$ cat config.mk
export PLATFORM = asap7
export DESIGN_NAME = logic_fu_ctrl
export DESIGN_NICKNAME = d
export VERILOG_FILES = /design/src/rtl/logic_fu_pkg.sv /design/src/rtl/rr_arbiter.sv /design/src/rtl/logic_fu_ctrl.sv
export SDC_FILE = /design/constraint.sdc
export NUM_CORES = 1
export LEC_CHECK = 0
export BUFFER_PORTS_ARGS = -buffer_cell BUFx4_ASAP7_75t_R
export CAP_MARGIN = 30
export CORE_ASPECT_RATIO = 0.75
export CORE_UTILIZATION = 25
export CORNER = WC
export CTS_CLUSTER_DIAMETER = 25
export DETAILED_ROUTE_END_ITERATION = 10
export PLACE_DENSITY = 0.42
export SYNTH_ARGS = -nofsm -noshare
export SYNTH_HDL_FRONTEND = slang
export SYNTH_HIERARCHICAL = 1
export SYNTH_MINIMUM_KEEP_SIZE = 0
export SYNTH_SLANG_ARGS = --single-unit
$ cat constraint.sdc
# times in ps, capacitances in fF
create_clock -name CLK -period 730 [get_ports CLK]
set_input_delay 36.5 -clock CLK [delete_from_list [all_inputs] [get_ports CLK]]
set_output_delay 36.5 -clock CLK [all_outputs]
set_load 5 [all_outputs]
$ cat src/rtl/logic_fu_pkg.sv
// Shared constants for the logic functional-unit issue controller.
package logic_fu_pkg;

  // Bitwise opcodes carried by each reservation-station entry.
  localparam logic [1:0] OP_AND = 2'b00;
  localparam logic [1:0] OP_OR  = 2'b01;
  localparam logic [1:0] OP_XOR = 2'b10;
  localparam logic [1:0] OP_NOT = 2'b11;  // uses VJ only

  // Default datapath and tag widths.
  localparam int DEF_DATA_W = 32;
  localparam int DEF_TAG_W  = 4;

  // Depth of the result buffer in front of the CDB.
  localparam int BUF_DEPTH = 2;

endpackage

$ cat src/rtl/rr_arbiter.sv
// Round-robin arbiter: the scan starts at the pointer and wraps modulo N.
// The pointer moves past the winner only when the caller takes the grant.
module rr_arbiter #(
  parameter int N = 3
) (
  input  logic         CLK,
  input  logic         RST_N,
  input  logic [N-1:0] req,
  input  logic         advance,
  output logic [N-1:0] gnt
);

  localparam int PTR_W = (N > 1) ? $clog2(N) : 1;

  logic [PTR_W-1:0] ptr;
  logic [PTR_W-1:0] win;
  logic [PTR_W-1:0] idx;
  logic             found;
  int               sum;

  // Find the first requester at or after the pointer, wrapping around.
  always_comb begin
    gnt   = '0;
    win   = '0;
    found = 1'b0;
    idx   = '0;
    sum   = 0;
    for (int k = 0; k < N; k++) begin
      sum = int'(ptr) + k;
      if (sum >= N) sum = sum - N;
      idx = PTR_W'(sum);
      if (!found && req[idx]) begin
        found    = 1'b1;
        win      = idx;
        gnt[idx] = 1'b1;
      end
    end
  end

  // Pointer register: moves to the entry after the winner on a taken grant.
  always_ff @(posedge CLK or negedge RST_N) begin
    if (!RST_N) begin
      ptr <= '0;
    end else if (advance && found) begin
      ptr <= (win == PTR_W'(N - 1)) ? '0 : win + PTR_W'(1);
    end
  end

endmodule

$ cat src/rtl/logic_fu_ctrl.sv
// Issue controller for the Tomasulo logic functional unit: picks one ready
// reservation-station entry per cycle, computes its bitwise result and
// queues {tag,result} in a 2-entry buffer that is broadcast on the CDB.
//
// CDB handshake: CDB_REQ is the valid for the buffer head and CDB_GNT is the
// ready; a result transfers on a cycle where both are high. While CDB_REQ is
// high and CDB_GNT is low, CDB_TAG/CDB_DATA stay unchanged. With CDB_REQ low
// the tag/data lines carry stale values and must be ignored.
module logic_fu_ctrl
  import logic_fu_pkg::*;
#(
  parameter int NUM_RS = 3,
  parameter int DATA_W = DEF_DATA_W,
  parameter int TAG_W  = DEF_TAG_W
) (
  input  logic                     CLK,
  input  logic                     RST_N,
  input  logic                     FLUSH,
  input  logic [NUM_RS-1:0]        RS_READY,
  input  logic [2*NUM_RS-1:0]      RS_OP,
  input  logic [DATA_W*NUM_RS-1:0] RS_VJ,
  input  logic [DATA_W*NUM_RS-1:0] RS_VK,
  input  logic [TAG_W*NUM_RS-1:0]  RS_TAG,
  output logic [NUM_RS-1:0]        RS_GRANT,
  output logic                     CDB_REQ,
  input  logic                     CDB_GNT,
  output logic [TAG_W-1:0]         CDB_TAG,
  output logic [DATA_W-1:0]        CDB_DATA,
  output logic                     FU_FULL
);

  logic [1:0]        count;
  logic [TAG_W-1:0]  head_tag;
  logic [DATA_W-1:0] head_data;
  logic [TAG_W-1:0]  tail_tag;
  logic [DATA_W-1:0] tail_data;

  logic              pop;
  logic              push;
  logic              can_issue;
  logic [NUM_RS-1:0] arb_gnt;

  logic [1:0]        sel_op;
  logic [DATA_W-1:0] sel_vj;
  logic [DATA_W-1:0] sel_vk;
  logic [TAG_W-1:0]  sel_tag;
  logic [DATA_W-1:0] result;

  assign CDB_REQ  = (count != 2'd0);
  assign FU_FULL  = (count == 2'(BUF_DEPTH));
  assign CDB_TAG  = head_tag;
  assign CDB_DATA = head_data;

  assign pop       = CDB_REQ & CDB_GNT;
  assign can_issue = ~FLUSH & ((count < 2'(BUF_DEPTH)) | pop);

  rr_arbiter #(.N(NUM_RS)) u_arb (
    .CLK     (CLK),
    .RST_N   (RST_N),
    .req     (RS_READY),
    .advance (can_issue),
    .gnt     (arb_gnt)
  );

  // Grants are suppressed while reset is asserted so the RS never deallocates.
  assign RS_GRANT = arb_gnt & {NUM_RS{can_issue & RST_N}};
  assign push     = |RS_GRANT;

  // Route the winning entry's fields to the datapath.
  always_comb begin
    sel_op  = '0;
    sel_vj  = '0;
    sel_vk  = '0;
    sel_tag = '0;
    for (int i = 0; i < NUM_RS; i++) begin
      if (arb_gnt[i]) begin
        sel_op  = RS_OP[2*i +: 2];
        sel_vj  = RS_VJ[DATA_W*i +: DATA_W];
        sel_vk  = RS_VK[DATA_W*i +: DATA_W];
        sel_tag = RS_TAG[TAG_W*i +: TAG_W];
      end
    end
  end

  // Bitwise datapath.
  always_comb begin
    result = '0;
    case (sel_op)
      OP_AND:  result = sel_vj & sel_vk;
      OP_OR:   result = sel_vj | sel_vk;
      OP_XOR:  result = sel_vj ^ sel_vk;
      default: result = ~sel_vj;
    endcase
  end

  // Result buffer: head slot drives the CDB, tail slot holds the second entry.
  // The head keeps its last value when the buffer drains or is flushed.
  always_ff @(posedge CLK or negedge RST_N) begin
    if (!RST_N) begin
      count     <= 2'd0;
      head_tag  <= '0;
      head_data <= '0;
      tail_tag  <= '0;
      tail_data <= '0;
    end else if (FLUSH) begin
      count <= 2'd0;
    end else begin
      case ({push, pop})
        2'b10: begin
          if (count == 2'd0) begin
            head_tag  <= sel_tag;
            head_data <= result;
          end else begin
            tail_tag  <= sel_tag;
            tail_data <= result;
          end
          count <= count + 2'd1;
        end
        2'b11: begin
          if (count == 2'd1) begin
            head_tag  <= sel_tag;
            head_data <= result;
          end else begin
            head_tag  <= tail_tag;
            head_data <= tail_data;
            tail_tag  <= sel_tag;
            tail_data <= result;
          end
        end
        2'b01: begin
          if (count == 2'd2) begin
            head_tag  <= tail_tag;
            head_data <= tail_data;
          end
          count <= count - 2'd1;
        end
        default: ;
      endcase
    end
  end

endmodule

$ cat asap7_excerpts/config.mk
# Some lines of asap7/config.mk
# The design's config.mk overrides what is set with ?=.
export DONT_USE_CELLS          = *x1p*_ASAP7* *xp*_ASAP7*
export DONT_USE_CELLS          += SDF* ICG*
export IO_PLACER_H             ?= M4
export IO_PLACER_V             ?= M5
export PLACE_DENSITY ?= 0.60
export MIN_ROUTING_LAYER       ?= M2
export MIN_CLK_ROUTING_LAYER   ?= M4
export MAX_ROUTING_LAYER       ?= M7
$ cat asap7_excerpts/tech.lef
# Some lines of asap7/lef/asap7_tech_1x_201209.lef
LAYER M1
  TYPE ROUTING ;
  DIRECTION VERTICAL ;
  PITCH 0.036 ;
  WIDTH 0.018 ;
END M1
LAYER M2
  TYPE ROUTING ;
  DIRECTION HORIZONTAL ;
  WIDTH 0.018 ;
  PITCH 0.045 0.036 ;
END M2
LAYER M3
  TYPE ROUTING ;
  DIRECTION VERTICAL ;
  PITCH 0.036 ;
  WIDTH 0.018 ;
END M3
LAYER M4
  TYPE ROUTING ;
  DIRECTION HORIZONTAL ;
  PITCH 0.048 ;
  WIDTH 0.024 ;
END M4
LAYER M5
  TYPE ROUTING ;
  DIRECTION VERTICAL ;
  PITCH 0.048 ;
  WIDTH 0.024 ;
END M5
LAYER M6
  TYPE ROUTING ;
  DIRECTION HORIZONTAL ;
  PITCH 0.064 ;
  WIDTH 0.032 ;
END M6
LAYER M7
  TYPE ROUTING ;
  DIRECTION VERTICAL ;
  PITCH 0.064 ;
  WIDTH 0.032 ;
  TYPE ROUTING ;
  DIRECTION VERTICAL ;
END M7
# Some lines of asap7/lef/asap7sc7p5t_28_R_1x_220121a.lef
SITE asap7sc7p5t
  CLASS CORE ;
  SIZE 0.054 BY 0.270 ;
END asap7sc7p5t
$ cat asap7_excerpts/setRC.tcl
# Some lines of asap7/setRC.tcl
# kohm/um and fF/um, for estimates until the routed wires are extracted.
set_layer_rc -layer M2 -resistance 4.62311E-02 -capacitance 1.84542E-01
set_layer_rc -layer M3 -resistance 3.63251E-02 -capacitance 1.53955E-01
set_layer_rc -layer M4 -resistance 2.03083E-02 -capacitance 1.89434E-01
set_layer_rc -layer M5 -resistance 1.93005E-02 -capacitance 1.71593E-01
set_layer_rc -layer M6 -resistance 1.18619E-02 -capacitance 1.76146E-01
set_layer_rc -layer M7 -resistance 1.25311E-02 -capacitance 1.47030E-01
set_wire_rc -signal -resistance 3.23151E-02 -capacitance 1.73323E-01
set_wire_rc -clock -resistance 5.13971E-02 -capacitance 1.44549E-01
$ cat asap7_excerpts/cells.lib
/* Parts of the Liberty data used for synthesis and timing (excerpt, values as in the source). It
   holds, for a selection of cell families, the type with the most instances after synthesis (run
   1). It also covers part of the worst setup path after synthesis (run 1). Some of that path's arcs
   have their delay table, in full. Of an arc's conditions, only those that set its delay on the
   path are kept. Further tables are examples, with their first few index points only. All files
   have the units and conditions of the first. Everything else is left out. */
/* asap7/lib/NLDM/asap7sc7p5t_AO_RVT_SS_nldm_211120.lib.gz */
library (asap7sc7p5t_AO_RVT_SS_nldm_211120) {
  delay_model : table_lookup;
  capacitive_load_unit (1,ff);
  leakage_power_unit : "1pW";
  time_unit : "1ps";
  voltage_unit : "1V";
  nom_temperature : 100;
  nom_voltage : 0.63;
  operating_conditions (PVT_0P63V_100C) {
    process : 1;
    temperature : 100;
    voltage : 0.63;
  }
  cell (AO21x1_ASAP7_75t_R) {
    area : 0.08748;
    leakage_power () {
      value : 1595.57;
    }
    pin (Y) {
      direction : output;
      function : "(A1 * A2) + (B)";
    }
    pin (A1) {
      direction : input;
      capacitance : 0.514506;
    }
    pin (A2) {
      direction : input;
      capacitance : 0.528252;
    }
    pin (B) {
      direction : input;
      capacitance : 0.529141;
    }
  }
}
/* asap7/lib/NLDM/asap7sc7p5t_INVBUF_RVT_SS_nldm_220122.lib.gz */
library (asap7sc7p5t_INVBUF_RVT_SS_nldm_211120) {
  cell (INVx1_ASAP7_75t_R) {
    area : 0.04374;
    leakage_power () {
      value : 707.158;
    }
    pin (Y) {
      direction : output;
      function : "!A";
    }
    pin (A) {
      direction : input;
      capacitance : 0.578766;
    }
  }
}
/* asap7/lib/NLDM/asap7sc7p5t_OA_RVT_SS_nldm_211120.lib.gz */
library (asap7sc7p5t_OA_RVT_SS_nldm_211120) {
  lu_table_template (delay_template_7x7_x1) {
    variable_1 : input_net_transition;
    variable_2 : total_output_net_capacitance;
  }
  cell (OA211x2_ASAP7_75t_R) {
    area : 0.11664;
    pin (Y) {
      direction : output;
      function : "(A1 * B * C) + (A2 * B * C)";
      timing () {
        related_pin : "B";
        timing_sense : positive_unate;
        timing_type : combinational;
        when : "(A1 * A2 * C)";
        cell_fall (delay_template_7x7_x1) {
          index_1 ("5, 10, 20, 40, 80, 160, 320");
          index_2 ("1.44, 2.88, 5.76, 11.52, 23.04, 46.08, 92.16");
          values ( \
            "52.6754, 58.8834, 68.6641, 84.8274, 114.046, 170.411, 282.341", \
            "54.3689, 60.5942, 70.3764, 86.6268, 115.854, 172.225, 284.156", \
            "57.5715, 63.7942, 73.5612, 89.8033, 119.07, 175.448, 287.356", \
            "64.5959, 70.8144, 80.6286, 96.8584, 126.142, 182.533, 294.458", \
            "79.7972, 85.8514, 95.6142, 111.83, 141.093, 197.478, 309.389", \
            "105.545, 112.206, 122.343, 138.857, 168.102, 224.511, 336.308", \
            "141.372, 148.87, 160.256, 177.742, 207.79, 264.297, 376.009" \
          );
        }
      }
    }
    pin (A1) {
      direction : input;
      capacitance : 0.452518;
    }
    pin (A2) {
      direction : input;
      capacitance : 0.481403;
    }
    pin (B) {
      direction : input;
      capacitance : 0.364942;
    }
    pin (C) {
      direction : input;
      capacitance : 0.375156;
    }
  }
}
/* asap7/lib/NLDM/asap7sc7p5t_SEQ_RVT_SS_nldm_220123.lib */
library (asap7sc7p5t_SEQ_RVT_SS_nldm_220123) {
  power_lut_template (passive_power_template_7x1) {
    variable_1 : input_transition_time;
  }
  cell (DFFASRHQNx1_ASAP7_75t_R) {
    area : 0.37908;
    leakage_power () {
      value : 4004.39;
    }
    pin (QN) {
      direction : output;
      function : "IQN";
    }
    pin (CLK) {
      direction : input;
      capacitance : 0.433982;
      internal_power () {
        when : "(!D * !RESETN * !SETN * !QN)";
        rise_power (passive_power_template_7x1) {
          index_1 ("5, 10, 20");
          values ( \
            "0.212268, 0.210696, 0.208206" \
          );
        }
      }
    }
    pin (D) {
      direction : input;
      capacitance : 0.527811;
    }
    pin (RESETN) {
      direction : input;
      capacitance : 0.704025;
    }
    pin (SETN) {
      direction : input;
      capacitance : 1.02641;
    }
    ff (IQN,IQNN) {
      clear : "!SETN";
      clocked_on : "CLK";
      next_state : "!D";
      preset : "!RESETN";
    }
  }
}
/* asap7/lib/NLDM/asap7sc7p5t_SIMPLE_RVT_SS_nldm_211120.lib.gz */
library (asap7sc7p5t_SIMPLE_RVT_SS_nldm_211120) {
  lu_table_template (delay_template_7x7_x1) {
    variable_1 : input_net_transition;
    variable_2 : total_output_net_capacitance;
  }
  power_lut_template (power_template_7x7_x1) {
    variable_1 : input_transition_time;
    variable_2 : total_output_net_capacitance;
  }
  cell (AND2x2_ASAP7_75t_R) {
    area : 0.08748;
    leakage_power () {
      value : 2258.46;
    }
    pin (Y) {
      direction : output;
      function : "(A * B)";
      timing () {
        related_pin : "A";
        timing_sense : positive_unate;
        timing_type : combinational;
        cell_rise (delay_template_7x7_x1) {
          index_1 ("5, 10, 20, 40, 80, 160, 320");
          index_2 ("1.44, 2.88, 5.76, 11.52, 23.04, 46.08, 92.16");
          values ( \
            "28.3316, 34.0124, 44.018, 62.8871, 99.9702, 173.82, 321.398", \
            "29.7593, 35.4373, 45.4499, 64.3206, 101.411, 175.287, 322.839", \
            "32.3821, 38.0424, 48.0519, 66.9258, 104.02, 177.899, 325.455", \
            "37.2507, 42.8406, 52.8431, 71.8235, 108.918, 182.801, 330.359", \
            "44.7784, 50.621, 60.8046, 79.8156, 116.901, 190.783, 338.347", \
            "55.4536, 61.563, 71.9783, 91.0546, 128.687, 202.33, 349.725", \
            "69.5772, 76.2501, 87.1494, 106.332, 143.554, 217.55, 365.145" \
          );
        }
      }
      internal_power () {
        related_pin : "B";
        rise_power (power_template_7x7_x1) {
          index_1 ("5, 10, 20");
          index_2 ("1.44, 2.88, 5.76");
          values ( \
            "0.138848, 0.144898, 0.150271", \
            "0.13715, 0.142799, 0.148319", \
            "0.133599, 0.138831, 0.144043" \
          );
        }
      }
    }
    pin (A) {
      direction : input;
      capacitance : 0.447496;
    }
    pin (B) {
      direction : input;
      capacitance : 0.490388;
    }
  }
  cell (OR3x1_ASAP7_75t_R) {
    area : 0.08748;
    pin (Y) {
      direction : output;
      function : "(A) + (B) + (C)";
      timing () {
        related_pin : "A";
        timing_sense : positive_unate;
        timing_type : combinational;
        cell_fall (delay_template_7x7_x1) {
          index_1 ("5, 10, 20, 40, 80, 160, 320");
          index_2 ("0.72, 1.44, 2.88, 5.76, 11.52, 23.04, 46.08");
          values ( \
            "40.2782, 45.7847, 54.8203, 70.3233, 98.9317, 154.837, 266.233", \
            "41.0128, 46.5391, 55.5728, 71.062, 99.6926, 155.596, 266.997", \
            "43.2267, 48.7517, 57.772, 73.2835, 101.901, 157.831, 269.216", \
            "48.7704, 54.2611, 63.2867, 78.7947, 107.433, 163.352, 274.741", \
            "58.1873, 64.1409, 73.3708, 89.0467, 117.685, 173.83, 285.179", \
            "71.2779, 77.2032, 86.6937, 102.781, 132.016, 187.896, 299.295", \
            "89.822, 96.1613, 106.068, 122.492, 151.865, 208.502, 320.693" \
          );
        }
      }
    }
    pin (A) {
      direction : input;
      capacitance : 0.549179;
    }
    pin (B) {
      direction : input;
      capacitance : 0.510903;
    }
    pin (C) {
      direction : input;
      capacitance : 0.511424;
    }
  }
}
* Yosys cells after proc, flatten, opt, wreduce, memory -nomap -nowiden
Index checks and enable logic that the tools add are counted.
** Word-level totals
- Register bits :: 76
- Bits of input ports :: 217
- Output and inout bits :: 41
- Logic and storage cells :: 119
** Cells by class
- Add/sub/neg operators :: 8
- Magnitude comparators :: 10
- Eq/ne operators :: 12
- Mux-type cells :: 54
- Bitwise operators :: 12
- Reductions and logical operators :: 17
** Operators by type and width (count)
- 32-bit 2-to-1 mux :: 11
- 32-bit case mux with 3 select lines :: 2
- 32-bit case mux with 2 select lines :: 1
- 32-bit bitwise AND :: 1
- 4-bit 2-to-1 mux :: 8
- 32-bit NOT :: 1
- 32-bit bitwise OR :: 1
- 32-bit bitwise XOR :: 1
- 2-bit 2-to-1 mux :: 11
- 4-bit case mux with 3 select lines :: 1
- 2-bit == test, second input constant :: 5
- 2-bit by 3-bit less-than comparator with 1-bit output, second input constant :: 3
- 1-bit 2-to-1 mux :: 9
- 3-bit 2-to-1 mux :: 3
- 2-bit != test, second input constant :: 4
- 4-bit case mux with 2 select lines :: 1
- 4-bit AND reduction :: 2
- 1-bit binary-select mux with 2-bit select :: 3
- 1-bit demux with 2-bit select :: 3
- 2-bit by 1-bit == test with 1-bit output, second input constant :: 3
- 2-bit by 1-bit >= comparator with 1-bit output, second input constant :: 3
- 3-bit by 2-bit >= comparator with 1-bit output, second input constant :: 2
- 1-bit logical AND :: 6
- 3-bit bitwise OR :: 2
- other kinds (17) :: 26

* Depth between registers and ports, before layout
Gate-level depths: netlist (run 1).
- Depth in word-level cells :: 18
- Mapped depth :: 15
- Depth with buffers taken out :: 10

* By module
The synthesis (run 1) kept the hierarchy.
** Modules (own cells, without submodules)
- logic_fu_ctrl :: instances 1, cells an instance 1031, area each 120.445 um^2, sequential area each 28.052 um^2
- rr_arbiter :: instances 1, cells an instance 27, area each 3.441 um^2, sequential area each 0.758 um^2

* Worst setup path before layout (run 1)
No wires, ideal clock.
- Kind :: reg2reg
- Start :: register u_arb.ptr[1]
- End :: register head_data[7] (netlist: CDB_DATA[7])
- Setup time :: 37.0 ps
- Arrival :: 576.3 ps
- Required time :: 693.0 ps
- Slack :: 116.8 ps
- Stages on the path, launching flop included :: 15
- Buffers on the path :: 4
- Clock period less this slack :: 613.2 ps
- Path through :: DFFASRHQNx1 -> BUFx6f -> INVx3 -> AND2x2 -> OAI21x1 -> OA211x2 -> BUFx6f -> BUFx6f -> OR3x1 -> AND4x2 -> OR2x6 -> AND3x1 -> BUFx2 -> AO22x1 -> AOI21x1
** On the way
- Elaborated cells on any way between the ends :: 72
- Those cells by class :: add/sub: 5; order compare: 9; eq/ne: 7; mux: 33; bitwise: 7; reduce/logical: 11
** RTL lines
- start: declaration :: line rr_arbiter.sv:15 : logic [PTR_W-1:0] ptr;
- start signal: assignment :: line rr_arbiter.sv:45 : ptr <= (win == PTR_W'(N - 1)) ? '0 : win + PTR_W'(1);
- 2-bit by 1-bit adder with 3-bit output (tied with other cells) :: line rr_arbiter.sv:29 : sum = int'(ptr) + k;
- 3-bit by 2-bit >= comparator with 1-bit output (tied with other cells) :: line rr_arbiter.sv:30 : if (sum >= N) sum = sum - N;
- 2-bit 2-to-1 mux (tied with other cells) :: line rr_arbiter.sv:30
- 2-bit by 3-bit less-than comparator with 1-bit output (not written as such) (tied with other cells) :: line rr_arbiter.sv:35 : gnt[idx] = 1'b1;
- 1-bit logical AND (not written as such) (tied with other cells) :: line rr_arbiter.sv:35
- 1-bit 2-to-1 mux (not written as such) (tied with other cells) :: line rr_arbiter.sv:35
- 1-bit demux with 2-bit select (tied with other cells) :: line rr_arbiter.sv:35
- 3-bit bitwise OR (no line) or 1-bit 2-to-1 mux (tied branches)
- 3-bit 2-to-1 mux or 1-bit logical NOT (tied branches) :: line rr_arbiter.sv:32 : if (!found && req[idx]) begin
- 3-bit bitwise OR (no line) or 1-bit logical AND (tied branches)
- 3-bit 2-to-1 mux * :: line rr_arbiter.sv:32
- via arb_gnt[1] :: line logic_fu_ctrl.sv:41 : logic [NUM_RS-1:0] arb_gnt;
- 2-bit 2-to-1 mux or 32-bit 2-to-1 mux (tied branches) (2 in a row) :: line logic_fu_ctrl.sv:76 : if (arb_gnt[i]) begin
- 2-bit == test (tied with other cells) :: line logic_fu_ctrl.sv:88 : case (sel_op)
- 32-bit case mux with 3 select lines :: line logic_fu_ctrl.sv:88
- 32-bit 2-to-1 mux, on equally long branches :: line logic_fu_ctrl.sv:120, logic_fu_ctrl.sv:110
- 32-bit case mux with 3 select lines :: line logic_fu_ctrl.sv:108 : case ({push, pop})
- end signal: assignment :: line logic_fu_ctrl.sv:112 : head_data <= result;
- end signal: assignment :: line logic_fu_ctrl.sv:122 : head_data <= result;
- end signal: assignment :: line logic_fu_ctrl.sv:125 : head_data <= tail_data;
- end: declaration :: line logic_fu_ctrl.sv:34 : logic [DATA_W-1:0] head_data;
The timed path passes the listed nets; every way through them passes the cells marked *. The select of a mux whose other input is x is not followed.
A chain may end at the register's enable or synchronous reset.

* Final worst setup path (run 1)
- Start :: register u_arb.ptr[0]
- End :: register head_data[21] (netlist: CDB_DATA[21])
** On the way
- Cells in the longest elaborated chain, start to end :: 18
- Elaborated cells on any way between the ends :: 72
- Those cells by class :: add/sub: 5; order compare: 9; eq/ne: 7; mux: 33; bitwise: 7; reduce/logical: 11
** RTL lines (line)
- 2-bit by 1-bit adder with 3-bit output (tied with other cells) :: rr_arbiter.sv:29
- 3-bit by 2-bit >= comparator with 1-bit output (tied with other cells) :: rr_arbiter.sv:30
- 2-bit 2-to-1 mux (tied with other cells) :: rr_arbiter.sv:30
- 2-bit by 3-bit less-than comparator with 1-bit output (not written as such) (tied with other cells) :: rr_arbiter.sv:35
- 1-bit logical AND (not written as such) (tied with other cells) :: rr_arbiter.sv:35
- 1-bit 2-to-1 mux (not written as such) (tied with other cells) :: rr_arbiter.sv:35
- 1-bit demux with 2-bit select (tied with other cells) :: rr_arbiter.sv:35
- 3-bit bitwise OR (no line) or 1-bit 2-to-1 mux (tied branches)
- 3-bit 2-to-1 mux or 1-bit logical NOT (tied branches) :: rr_arbiter.sv:32
- 3-bit bitwise OR (no line) or 1-bit logical AND (tied branches)
- 3-bit 2-to-1 mux * :: rr_arbiter.sv:32
- via arb_gnt[0] :: logic_fu_ctrl.sv:41
- 2-bit 2-to-1 mux or 32-bit 2-to-1 mux (tied branches) (3 in a row) :: logic_fu_ctrl.sv:76
- 2-bit == test (tied with other cells) :: logic_fu_ctrl.sv:88
- 32-bit case mux with 3 select lines :: logic_fu_ctrl.sv:88
- 32-bit 2-to-1 mux, on equally long branches :: logic_fu_ctrl.sv:120, logic_fu_ctrl.sv:110
- 32-bit case mux with 3 select lines :: logic_fu_ctrl.sv:108
Marks and branches as above.

* Use of the excerpt's cells after synthesis (run 1)
** Cells by type
- AND2x2 :: count 166, total area 14.522 um^2
- AO21x1 :: count 136, total area 11.897 um^2
- INVx1 :: count 101, total area 4.418 um^2
- DFFASRHQNx1 :: count 76, total area 28.810 um^2
- OA211x2 :: count 2, total area 0.233 um^2
- OR3x1 :: count 1, total area 0.087 um^2
- types not in the excerpt (31) :: count 576, total area 63.919 um^2
- all cells :: count 1058, total area 123.886 um^2

* Worst setup path after synthesis (run 1), arc by arc
No wires, ideal clock.
** Start of the path
- Kind :: reg2reg
- Clock arrival at the launching flip-flop :: 0.0 ps
** Arc by arc
- DFFASRHQNx1 :: arc CLK -> QN, edge in and out rise -> fall, input slew 0.0 ps, fanout 1, load capacitance 1.12 fF, arc delay 83.7 ps
- BUFx6f :: arc A -> Y, edge in and out fall -> fall, input slew 40.5 ps, fanout 7, load capacitance 6.19 fF, arc delay 39.6 ps
- INVx3 :: arc A -> Y, edge in and out fall -> rise, input slew 18.3 ps, fanout 4, load capacitance 1.88 fF, arc delay 13.3 ps
- AND2x2 :: arc A -> Y, edge in and out rise -> rise, input slew 14.8 ps, fanout 3, load capacitance 2.61 fF, arc delay 35.6 ps
- OAI21x1 :: arc A2 -> Y, edge in and out rise -> fall, input slew 26.4 ps, fanout 1, load capacitance 0.36 fF, arc delay 14.5 ps
- OA211x2 :: arc B -> Y, edge in and out fall -> fall, input slew 16.5 ps, fanout 1, load capacitance 1.12 fF, arc delay 55.1 ps
- BUFx6f :: arc A -> Y, edge in and out fall -> fall, input slew 22.9 ps, fanout 1, load capacitance 1.12 fF, arc delay 27.7 ps
- BUFx6f :: arc A -> Y, edge in and out fall -> fall, input slew 9.5 ps, fanout 10, load capacitance 5.81 fF, arc delay 28.5 ps
- OR3x1 :: arc A -> Y, edge in and out fall -> fall, input slew 17.1 ps, fanout 2, load capacitance 1.44 fF, arc delay 48.1 ps
- AND4x2 :: arc D -> Y, edge in and out fall -> fall, input slew 27.1 ps, fanout 3, load capacitance 3.00 fF, arc delay 39.9 ps
- OR2x6 :: arc B -> Y, edge in and out fall -> fall, input slew 21.6 ps, fanout 6, load capacitance 4.31 fF, arc delay 45.6 ps
- AND3x1 :: arc A -> Y, edge in and out fall -> fall, input slew 20.7 ps, fanout 5, load capacitance 2.33 fF, arc delay 34.3 ps
- BUFx2 :: arc A -> Y, edge in and out fall -> fall, input slew 28.9 ps, fanout 10, load capacitance 4.45 fF, arc delay 45.0 ps
- AO22x1 :: arc B1 -> Y, edge in and out fall -> fall, input slew 29.4 ps, fanout 1, load capacitance 1.06 fF, arc delay 46.9 ps
- AOI21x1 :: arc B -> Y, edge in and out fall -> rise, input slew 21.2 ps, fanout 1, load capacitance 0.53 fF, arc delay 18.5 ps
** End of the path
- Arrival :: 576.3 ps
- Required time :: 693.0 ps
- Slack :: 116.8 ps

==> flow_summary.json, run 1 <==
{
  "status": "completed",
  "period_share_pct": 95.0,
  "r2r-start": "u_arb/ptr[0]$_DFFE_PN0P_",
  "cts.reportedPaths.clkPinSlew_ps": 29,
  "diodes": 0,
  "htreeDepth": 3,
  "p_per_area_nw_per_um2": 5890,
  "routed-wl-m4_um": 284,
  "io_pins": 258,
  "die_area_sq_um": 589,
  "gp_congestion": 0.555,
  "path_buf_inv": 3,
  "avgSynthCellArea_sq_um": 0.117,
  "synth-seq-cells": 76,
  "rrSetupSlack_ps": 36,
  "wl_m2_um": 1930,
  "ir_drop_mv": 1.62,
  "wl_m3_um": 1640,
  "yosys_warnings": 33,
  "synth_top_area_share_pct": 23.3,
  "clock_path_buffers": 2,
  "postRouteAntennaNets": 0,
  "cp.arrival_ps": 742,
  "maxSlewHeadroom_pct": 38.1,
  "synth.largest_area_cell": "DFFASRHQNx1",
  "initial_core_util_pct": 25.2,
  "place_area_sq_um": 155,
  "power_leakage_nw": 1750,
  "num_vias": 10900,
  "rsz0062_at_grt": "no",
  "drive_above_1_share_pct": 49.0,
  "power_w": 0.000927,
  "netlist_area_sq_um": 124,
  "synthFlopType": "DFFASRHQNx1",
  "ys_seq_area_share_pct": 23.3,
  "hp-class": "input pin to async pin",
  "crit_chain": "INVx1 -> OA211x2 -> AOI211x1 -> BUFx6f -> AND2x2 -> AO21x2 -> BUFx5 -> AO222x2 -> OA21x2 -> OA21x2 -> OA21x2",
  "r2r-end": "CDB_DATA[21]$_DFFE_PN0P_",
  "port_buffers": 257,
  "die_y_um": 21.3,
  "synth_commonest_cells": "166 x AND2x2, 136 x AO21x1, 101 x INVx1, 76 x DFFASRHQNx1, 76 x NAND2x1",
  "finalWirelength_um": 4120,
  "skew_ps": 5.82,
  "rr_worst_depth": 11,
  "crit_fanout": 39,
  "criticalPathCategory": "flop to flop",
  "cts_inserted_buffers": 9,
  "yosysMostFrequentCell": "AND2x2",
  "stdcell_area_sq_um": 157,
  "viasPerCell": 7.11,
  "cts.sinks": 76,
  "tightest_slew_ps": 198,
  "routedWlPerCell_um": 2.68,
  "syn_inst": 1058,
  "drc": 0,
  "grt_pass1_wl_um": 6030,
  "fill_cells": 2555,
  "yosysUniqueCellTypes": 37,
  "critPathSlowestCell": "DFFASRHQNx1",
  "period_needed_ps": 694,
  "drv_slew": 0,
  "cts_root_buf": "BUFx8",
  "tns_ps": 0,
  "areaGrowthSynthToFinish_pct": 27.1,
  "clk_latency_ps": 79,
  "start_kind": "flop",
  "hold_viol_final": 0,
  "num_rows": 71,
  "fmax_mhz": 1440,
  "overflow": 0,
  "cts_tree": "done",
  "nNetsFinal": 1569,
  "cp-end-kind": "flop",
  "drtPass1Iterations": 4,
  "highest-signal-layer": "M5",
  "grt_start_max_net_pins": 65,
  "async_flop_share_pct": 100,
  "crit_family": "compound AO/OA/AOI/OAI gates",
  "core_sq_um": 492,
  "die_w_um": 27.7,
  "drt_iter0_drc": 176,
  "maxCapViolCount": 0,
  "setup_violations": 0,
  "cpPeakStageDelay_ps": 126,
  "required_ps": 779,
  "synth.area.top_cells": "DFFASRHQNx1 23%, AND2x2 12%, AO21x1 9.6%, AOI21x1 5.7%, OAI21x1 5.6%",
  "track_usage_pct": 8.29,
  "dp_hpwl_um": 3280,
  "grt_pass1_vias": 10200,
  "critPathMostFrequentCell": "OA21x2"
}
## cells in the final DEF (no fill, tap or decap), drive strengths merged, types with 5 or more instances in the layout
cell type    n
AND2       168
AND3         5
AO21       136
AO22        29
AO222       31
AOI21       61
AOI22       35
BUF        310
DFFASRHQN   76
INV        108
MAJ         32
NAND2       77
OA21        60
OAI21       60
OAI22        5
OR2         37
OR4         31
TIEHI       76
## through the flow
step	std cells	setup WS (ps)	utilization, %	hold slack, ps
finish	1535	36.3	32.0	3.84
global route	1535	16.4	32.0	6.45
CTS	1535	38.4	32.0	7.48
detailed placement	1516	43.6	31.5	66.6
global placement	1516	43.7	31.5	66.0
floorplan	1132	117	-	8.25
## area by class of cell
type / instances / area [sq um] / area share (%)
Sequential cell: 76 / 28.8 / 18.3
Tap cell: 178 / 5.19 / 3.30
Inverter: 103 / 4.61 / 2.93
Multi-Input combinational cell: 786 / 82.6 / 52.5
Timing Repair Buffer: 300 / 30.4 / 19.3
Clock buffer: 10 / 1.75 / 1.11
Tie cell: 76 / 3.32 / 2.11
Clock inverter: 6 / 0.773 / 0.491
## state kept, by name, indices dropped and copies added, names as in the netlist
| signal | count |
|---|---|
| CDB_DATA | 32 |
| tail_tag | 4 |
| count | 2 |
| tail_data | 32 |
| CDB_TAG | 4 |
| u_arb/ptr | 2 |
## kinds of logic after synthesis
kind of cell	after synthesis	synth area share [%]
buffers and inverters	194	10.0
AO/OA/AOI/OAI	428	39.5
flip-flops	76	23.3
XOR/XNOR	1	0.129
other	2	0.0706
AND/OR/NAND/NOR	325	23.6
adder cells (fa/ha/maj)	32	3.39
## layer usage
metal	vias up	GRT usage, %
M3	551	13.6
M2	5985	21.7
M4	181	2.26
M1	4203	-
M6	0	0
M5	0	3.38
M7	-	0
## where the power goes
group,switching [W],internal [W]
combinational,0.000331,0.000319
clock,0.0000404,0.0000401
sequential,0.0000323,0.000163
total,0.000403,0.000522
## worst max path at each step
| stage | start | to | slack, ps | cells past startpoint |
|---|---|---|---|---|
| floorplan | u_arb/ptr[1]$_DFFE_PN0P_ | CDB_DATA[7]$_DFFE_PN0P_ | 117 | 14 |
| global placement | u_arb/ptr[0]$_DFFE_PN0P_ | tail_data[23]$_DFFE_PN0P_ | 44 | 11 |
| detailed placement | u_arb/ptr[0]$_DFFE_PN0P_ | CDB_DATA[23]$_DFFE_PN0P_ | 44 | 11 |
| CTS | u_arb/ptr[0]$_DFFE_PN0P_ | CDB_DATA[21]$_DFFE_PN0P_ | 38 | 11 |
| global route | u_arb/ptr[0]$_DFFE_PN0P_ | CDB_DATA[21]$_DFFE_PN0P_ | 16 | 11 |
| finish | u_arb/ptr[0]$_DFFE_PN0P_ | CDB_DATA[21]$_DFFE_PN0P_ | 36 | 11 |
## timing repair
action,CTS,global route
resized for setup,0,0
hold buffers,3,0
endpoints found under the hold margin,37,0
setup buffers,0,0
Power figures use the tool's default switching activity.
==> run 2, diff against run 1 <==
--- a/config.mk
+++ b/config.mk
@@ -7,12 +7,14 @@
 export LEC_CHECK = 0
 export BUFFER_PORTS_ARGS = -buffer_cell BUFx4_ASAP7_75t_R
 export CAP_MARGIN = 30
+export CELL_PAD_IN_SITES_DETAIL_PLACEMENT = 1
+export CELL_PAD_IN_SITES_GLOBAL_PLACEMENT = 2
 export CORE_ASPECT_RATIO = 0.75
 export CORE_UTILIZATION = 25
 export CORNER = WC
 export CTS_CLUSTER_DIAMETER = 25
 export DETAILED_ROUTE_END_ITERATION = 10
-export PLACE_DENSITY = 0.42
+export PLACE_DENSITY = 0.63
 export SYNTH_ARGS = -nofsm -noshare
 export SYNTH_HDL_FRONTEND = slang
 export SYNTH_HIERARCHICAL = 1
==> run 2 against run 1 <==
Effect of this change: first-iteration DRC count decreased by 27%; clock skew decreased by 1.7 ps; hold slack improved by 8.0 ps; non-clock buffer count decreased by 3; register-to-register slack got worse by 3 ps; fmax decreased by 0.49%; combinational power increased by 0.8%; cell count decreased by 0.26%; setup slack got worse by 3.4 ps; sequential power decreased by 2%; routed wire length increased by 4.6%; largest power group unchanged; highest routed layer unchanged.
==> flow_summary.json, run 2 (synthesis results as in run 1) <==
{
  "status": "completed",
  "num_vias": 11000,
  "die_area_sq_um": 589,
  "num_rows": 71,
  "start_kind": "flop",
  "clock_path_buffers": 2,
  "fill_cells": 2950,
  "port_buffers": 257,
  "drv_slew": 0,
  "p_per_area_nw_per_um2": 5960,
  "drive_above_1_share_pct": 48.9,
  "hp-class": "input pin to flop",
  "tightest_slew_ps": 236,
  "drc": 0,
  "grt_pass1_wl_um": 6330,
  "skew_ps": 4.11,
  "nNetsFinal": 1566,
  "initial_core_util_pct": 25.2,
  "die_w_um": 27.7,
  "maxSlewHeadroom_pct": 26.2,
  "cts.reportedPaths.clkPinSlew_ps": 23,
  "period_share_pct": 95.5,
  "power_leakage_nw": 1740,
  "criticalPathCategory": "flop to flop",
  "cts_tree": "done",
  "setup_slack_ps": 32.8,
  "crit_family": "compound AO/OA/AOI/OAI gates",
  "areaGrowthSynthToFinish_pct": 26.6,
  "wl_m3_um": 1750,
  "period_needed_ps": 697,
  "ir_drop_mv": 1.47,
  "grt_start_max_net_pins": 48,
  "post-route-util_pct": 31.9,
  "gp_congestion": 0.544,
  "setup_violations": 0,
  "crit_chain": "INVx3 -> AND2x2 -> OAI21x1 -> OA211x2 -> BUFx2 -> AO21x1 -> AOI21x1 -> BUFx3 -> OR2x2 -> AOI211x1 -> AOI211x1 -> OA21x2",
  "maxCapViolCount": 0,
  "cts.sinks": 76,
  "core_sq_um": 492,
  "htreeDepth": 3,
  "wl_m2_um": 1960,
  "fin_hold_ws_ps": 11.9,
  "final_common_cell": "BUFx4",
  "place_ws_ps": 2.37,
  "cp-end-kind": "flop",
  "cts_root_buf": "BUFx8",
  "track_usage_pct": 8.76,
  "routed-wl-m4_um": 332,
  "drt_iter0_drc": 129,
  "rsz0062_at_grt": "no",
  "io_pins": 258,
  "cts_inserted_buffers": 9,
  "required_ps": 783,
  "diodes": 0,
  "routedWlPerCell_um": 2.82,
  "finalWirelength_um": 4310,
  "viasPerCell": 7.18,
  "critPathMostFrequentCell": "AOI211x1",
  "crit_fanout": 25,
  "hold_viol_final": 0,
  "clk_latency_ps": 79,
  "place_area_sq_um": 154,
  "die_y_um": 21.3,
  "drtPass1Iterations": 4,
  "path_buf_inv": 3,
  "final_cell_mix": "257 x BUFx4, 166 x AND2x2, 135 x AO21x1",
  "highest-signal-layer": "M5",
  "stdcell_area_sq_um": 157,
  "grt_pass1_vias": 10600,
  "cpPeakStageDelay_ps": 122,
  "postRouteAntennaNets": 0,
  "dp_hpwl_um": 3360,
  "cp.arrival_ps": 750,
  "critPathSlowestCell": "DFFASRHQNx1",
  "overflow": 0,
  "fmax_mhz": 1430
}
run 2: layout make-up:
type | count | area (sq um) | share of cell area (%)
Inverter | 103 | 4.61 | 2.94
Clock inverter | 2 | 0.160 | 0.102
Sequential cell | 76 | 28.8 | 18.4
Tie cell | 76 | 3.32 | 2.12
Tap cell | 178 | 5.19 | 3.31
Multi-Input combinational cell | 786 | 82.6 | 52.7
Timing Repair Buffer | 297 | 29.8 | 19.0
Clock buffer | 13 | 2.36 | 1.51
run 2: report_power, final:
part           internal (W)  switching, W
logic              0.000319      0.000336
registers          0.000163     0.0000289
clock network     0.0000506     0.0000357
total              0.000533      0.000400
run 2: final timing paths:
| check | slack [ps] | start | depth (start not counted) | end |
|---|---|---|---|---|
| max | 33 | u_arb/ptr[1]$_DFFE_PN0P_ | 12 | tail_data[20]$_DFFE_PN0P_ |
| min | 12 | RS_READY[0] | 2 | u_arb/ptr[0]$_DFFE_PN0P_ |
| max reg2reg | 33 | u_arb/ptr[1]$_DFFE_PN0P_ | 12 | tail_data[20]$_DFFE_PN0P_ |
| min reg2reg | 102 | tail_data[8]$_DFFE_PN0P_ | 2 | CDB_DATA[8]$_DFFE_PN0P_ |
| max in group asynchronous | 515 | RST_N | 4 | u_arb/ptr[0]$_DFFE_PN0P_ |
| min in group asynchronous | 20 | RST_N | 3 | tail_tag[1]$_DFFE_PN0P_ |
run 2: timing repair:
item	in CTS	in global routing
hold buffers	3	1
endpoints found under the setup margin	0	29
hold endpoints to repair	37	1
setup buffers	0	0
resized for setup	0	2
run 2: layer usage:
layer  vias up  track usage [%]
M6           0                0
M2        6040             21.9
M3         545             14.7
M1        4196                -
M4         205             3.24
M5           0             3.40
M7           -                0
run 2: per-stage QoR:
stage / cells / total power [W] / setup TNS, ps
floorplan: 1132 / 0.000723 / 0
CTS: 1530 / 0.000943 / 0
global placement: 1512 / 0.000854 / -1.54
finish: 1531 / 0.000935 / 0
detailed placement: 1512 / 0.000856 / 0
global route: 1531 / 0.000980 / 0
==> run 3, diff against run 2 <==
--- a/config.mk
+++ b/config.mk
@@ -20,3 +20,4 @@
 export SYNTH_HIERARCHICAL = 1
 export SYNTH_MINIMUM_KEEP_SIZE = 0
 export SYNTH_SLANG_ARGS = --single-unit
+export TNS_END_PERCENT = 1
==> constraint.sdc (replaced) <==
# times in ps, capacitances in fF
create_clock -name CLK -period 730 [get_ports CLK]
set_input_delay 146 -clock CLK [delete_from_list [all_inputs] [get_ports CLK]]
set_output_delay 146 -clock CLK [all_outputs]
set_load 5 [all_outputs]
==> run 3 against run 2 <==
Effect of this change: die area is the same; first-iteration DRC count is 57% higher; clock-buffer cell count unchanged; core utilization grew 0.095 points; non-clock buffer count shrank 1; setup slack improved by 1.1 ps; sequential power about the same; fmax rose by 0.15%; critical path depth shrank 7; cell count stayed put; power increased by 0.29%; largest cell class unchanged.
==> flow_summary.json, run 3 (synthesis results as in run 1) <==
{
  "cts.sinks": 76,
  "drive_above_1_share_pct": 48.9,
  "final_common_cell": "BUFx4",
  "drc": 0,
  "die_w_um": 27.7,
  "grt_pass1_wl_um": 6280,
  "drv_slew": 0,
  "final_cell_mix": "257 x BUFx4, 166 x AND2x2, 135 x AO21x1",
  "cts.reportedPaths.clkPinSlew_ps": 26,
  "p_per_area_nw_per_um2": 5960,
  "clock_path_buffers": 2,
  "dp_hpwl_um": 3360,
  "place_area_sq_um": 155,
  "cts_tree": "done",
  "cts_root_buf": "BUFx8",
  "cp.arrival_ps": 550,
  "cts_hold_buf": 0,
  "hp-class": "input pin to async pin",
  "rsz0062_at_grt": "no",
  "setup_violations": 0,
  "skew_ps": 4.74,
  "die_area_sq_um": 589,
  "post-cts-setup-buffer-count": 0,
  "postRouteAntennaNets": 0,
  "htreeDepth": 3,
  "num_rows": 71,
  "die_y_um": 21.3,
  "tns_ps": 0,
  "maxCapViolCount": 0,
  "hold_viol_final": 0,
  "fmax_mhz": 1440,
  "stdcell_area_sq_um": 157,
  "crit_fanout": 47,
  "drt_iter0_drc": 203,
  "status": "completed",
  "drtPass1Iterations": 4,
  "gp_congestion": 0.540,
  "period_share_pct": 95.4,
  "diodes": 0,
  "rr_worst_depth": 11,
  "core_sq_um": 492,
  "cts_inserted_buffers": 9,
  "post-route-util_pct": 32.0,
  "clk_latency_ps": 78,
  "power_leakage_nw": 1760,
  "maxSlewHeadroom_pct": 26.5,
  "initial_core_util_pct": 25.2,
  "grt_pass1_vias": 10500,
  "grt_start_max_net_pins": 71,
  "period_needed_ps": 696,
  "port_buffers": 257,
  "r2r-end": "CDB_DATA[21]$_DFFE_PN0P_",
  "required_ps": 584,
  "cp-end-kind": "primary output",
  "finalWirelength_um": 4270,
  "start_kind": "flop",
  "criticalPathCategory": "flop to primary output",
  "track_usage_pct": 8.60,
  "nNetsFinal": 1565,
  "num_vias": 11000,
  "routedWlPerCell_um": 2.79,
  "viasPerCell": 7.16,
  "io_pins": 258,
  "rrSetupSlack_ps": 68,
  "areaGrowthSynthToFinish_pct": 27.0,
  "tightest_slew_ps": 235,
  "ir_drop_mv": 1.56,
  "r2r-start": "u_arb/ptr[1]$_DFFE_PN0P_",
  "cts_resized": 0,
  "overflow": 0
}
==> run 3: report_power, final <==
part / internal [W] / switching [W]
logic: 0.000320 / 0.000336
clock network: 0.0000485 / 0.0000380
registers: 0.000163 / 0.0000302
total: 0.000532 / 0.000404
==> run 3: cell type report <==
type                    count  area [sq um]
tie cells                  76          3.32
repair buffers            296          30.2
multi-input cells         786          82.6
clock inverters             3         0.321
clock buffers              13          2.23
fillers                  2964           334
well taps                 178          5.19
flip-flops and latches     76          28.8
inverters                 103          4.61
==> run 3: worst max-delay path, cell delays in order, from the launching register on <==
cell and delay, ps:
DFFASRHQNx1 119, OA211x2 78, AOI211x1 56, BUFx3 114
AND2x2 53, BUFx4 42
==> run 3: metrics by stage <==
stage | total power, W | instances | setup WS (ps) | hold slack, ps
after CTS | 0.000947 | 1531 | 13.5 | 64.2
after detailed placement | 0.000859 | 1515 | 27.7 | 105
after global routing | 0.000982 | 1531 | 6.65 | 61.5
final | 0.000937 | 1531 | 33.9 | 66.3
after global placement | 0.000856 | 1515 | 30.1 | 104
after floorplan | 0.000723 | 1132 | 112 | 100
==> run 3: how the worst max path moves through the flow <==
stage | start | endpoint | slack, ps | depth (start not counted)
finish | u_arb/ptr[1]$_DFFE_PN0P_ | RS_GRANT[0] | 34 | 5
global route | u_arb/ptr[1]$_DFFE_PN0P_ | RS_GRANT[0] | 7 | 5
CTS | u_arb/ptr[1]$_DFFE_PN0P_ | RS_GRANT[1] | 13 | 7
detailed placement | RS_READY[2] | CDB_DATA[22]$_DFFE_PN0P_ | 28 | 11
global placement | RS_READY[2] | CDB_DATA[21]$_DFFE_PN0P_ | 30 | 11
floorplan | RS_READY[2] | CDB_DATA[7]$_DFFE_PN0P_ | 112 | 12
==> run 3: routing by layer <==
layer,GRT usage [%],wire length (um),share of wire [%]
M7,0,0,0
M4,2.93,309,7.2
M3,14.9,1790,42
M6,0,0,0
M5,2.75,220,5.1
M2,21.8,1950,46
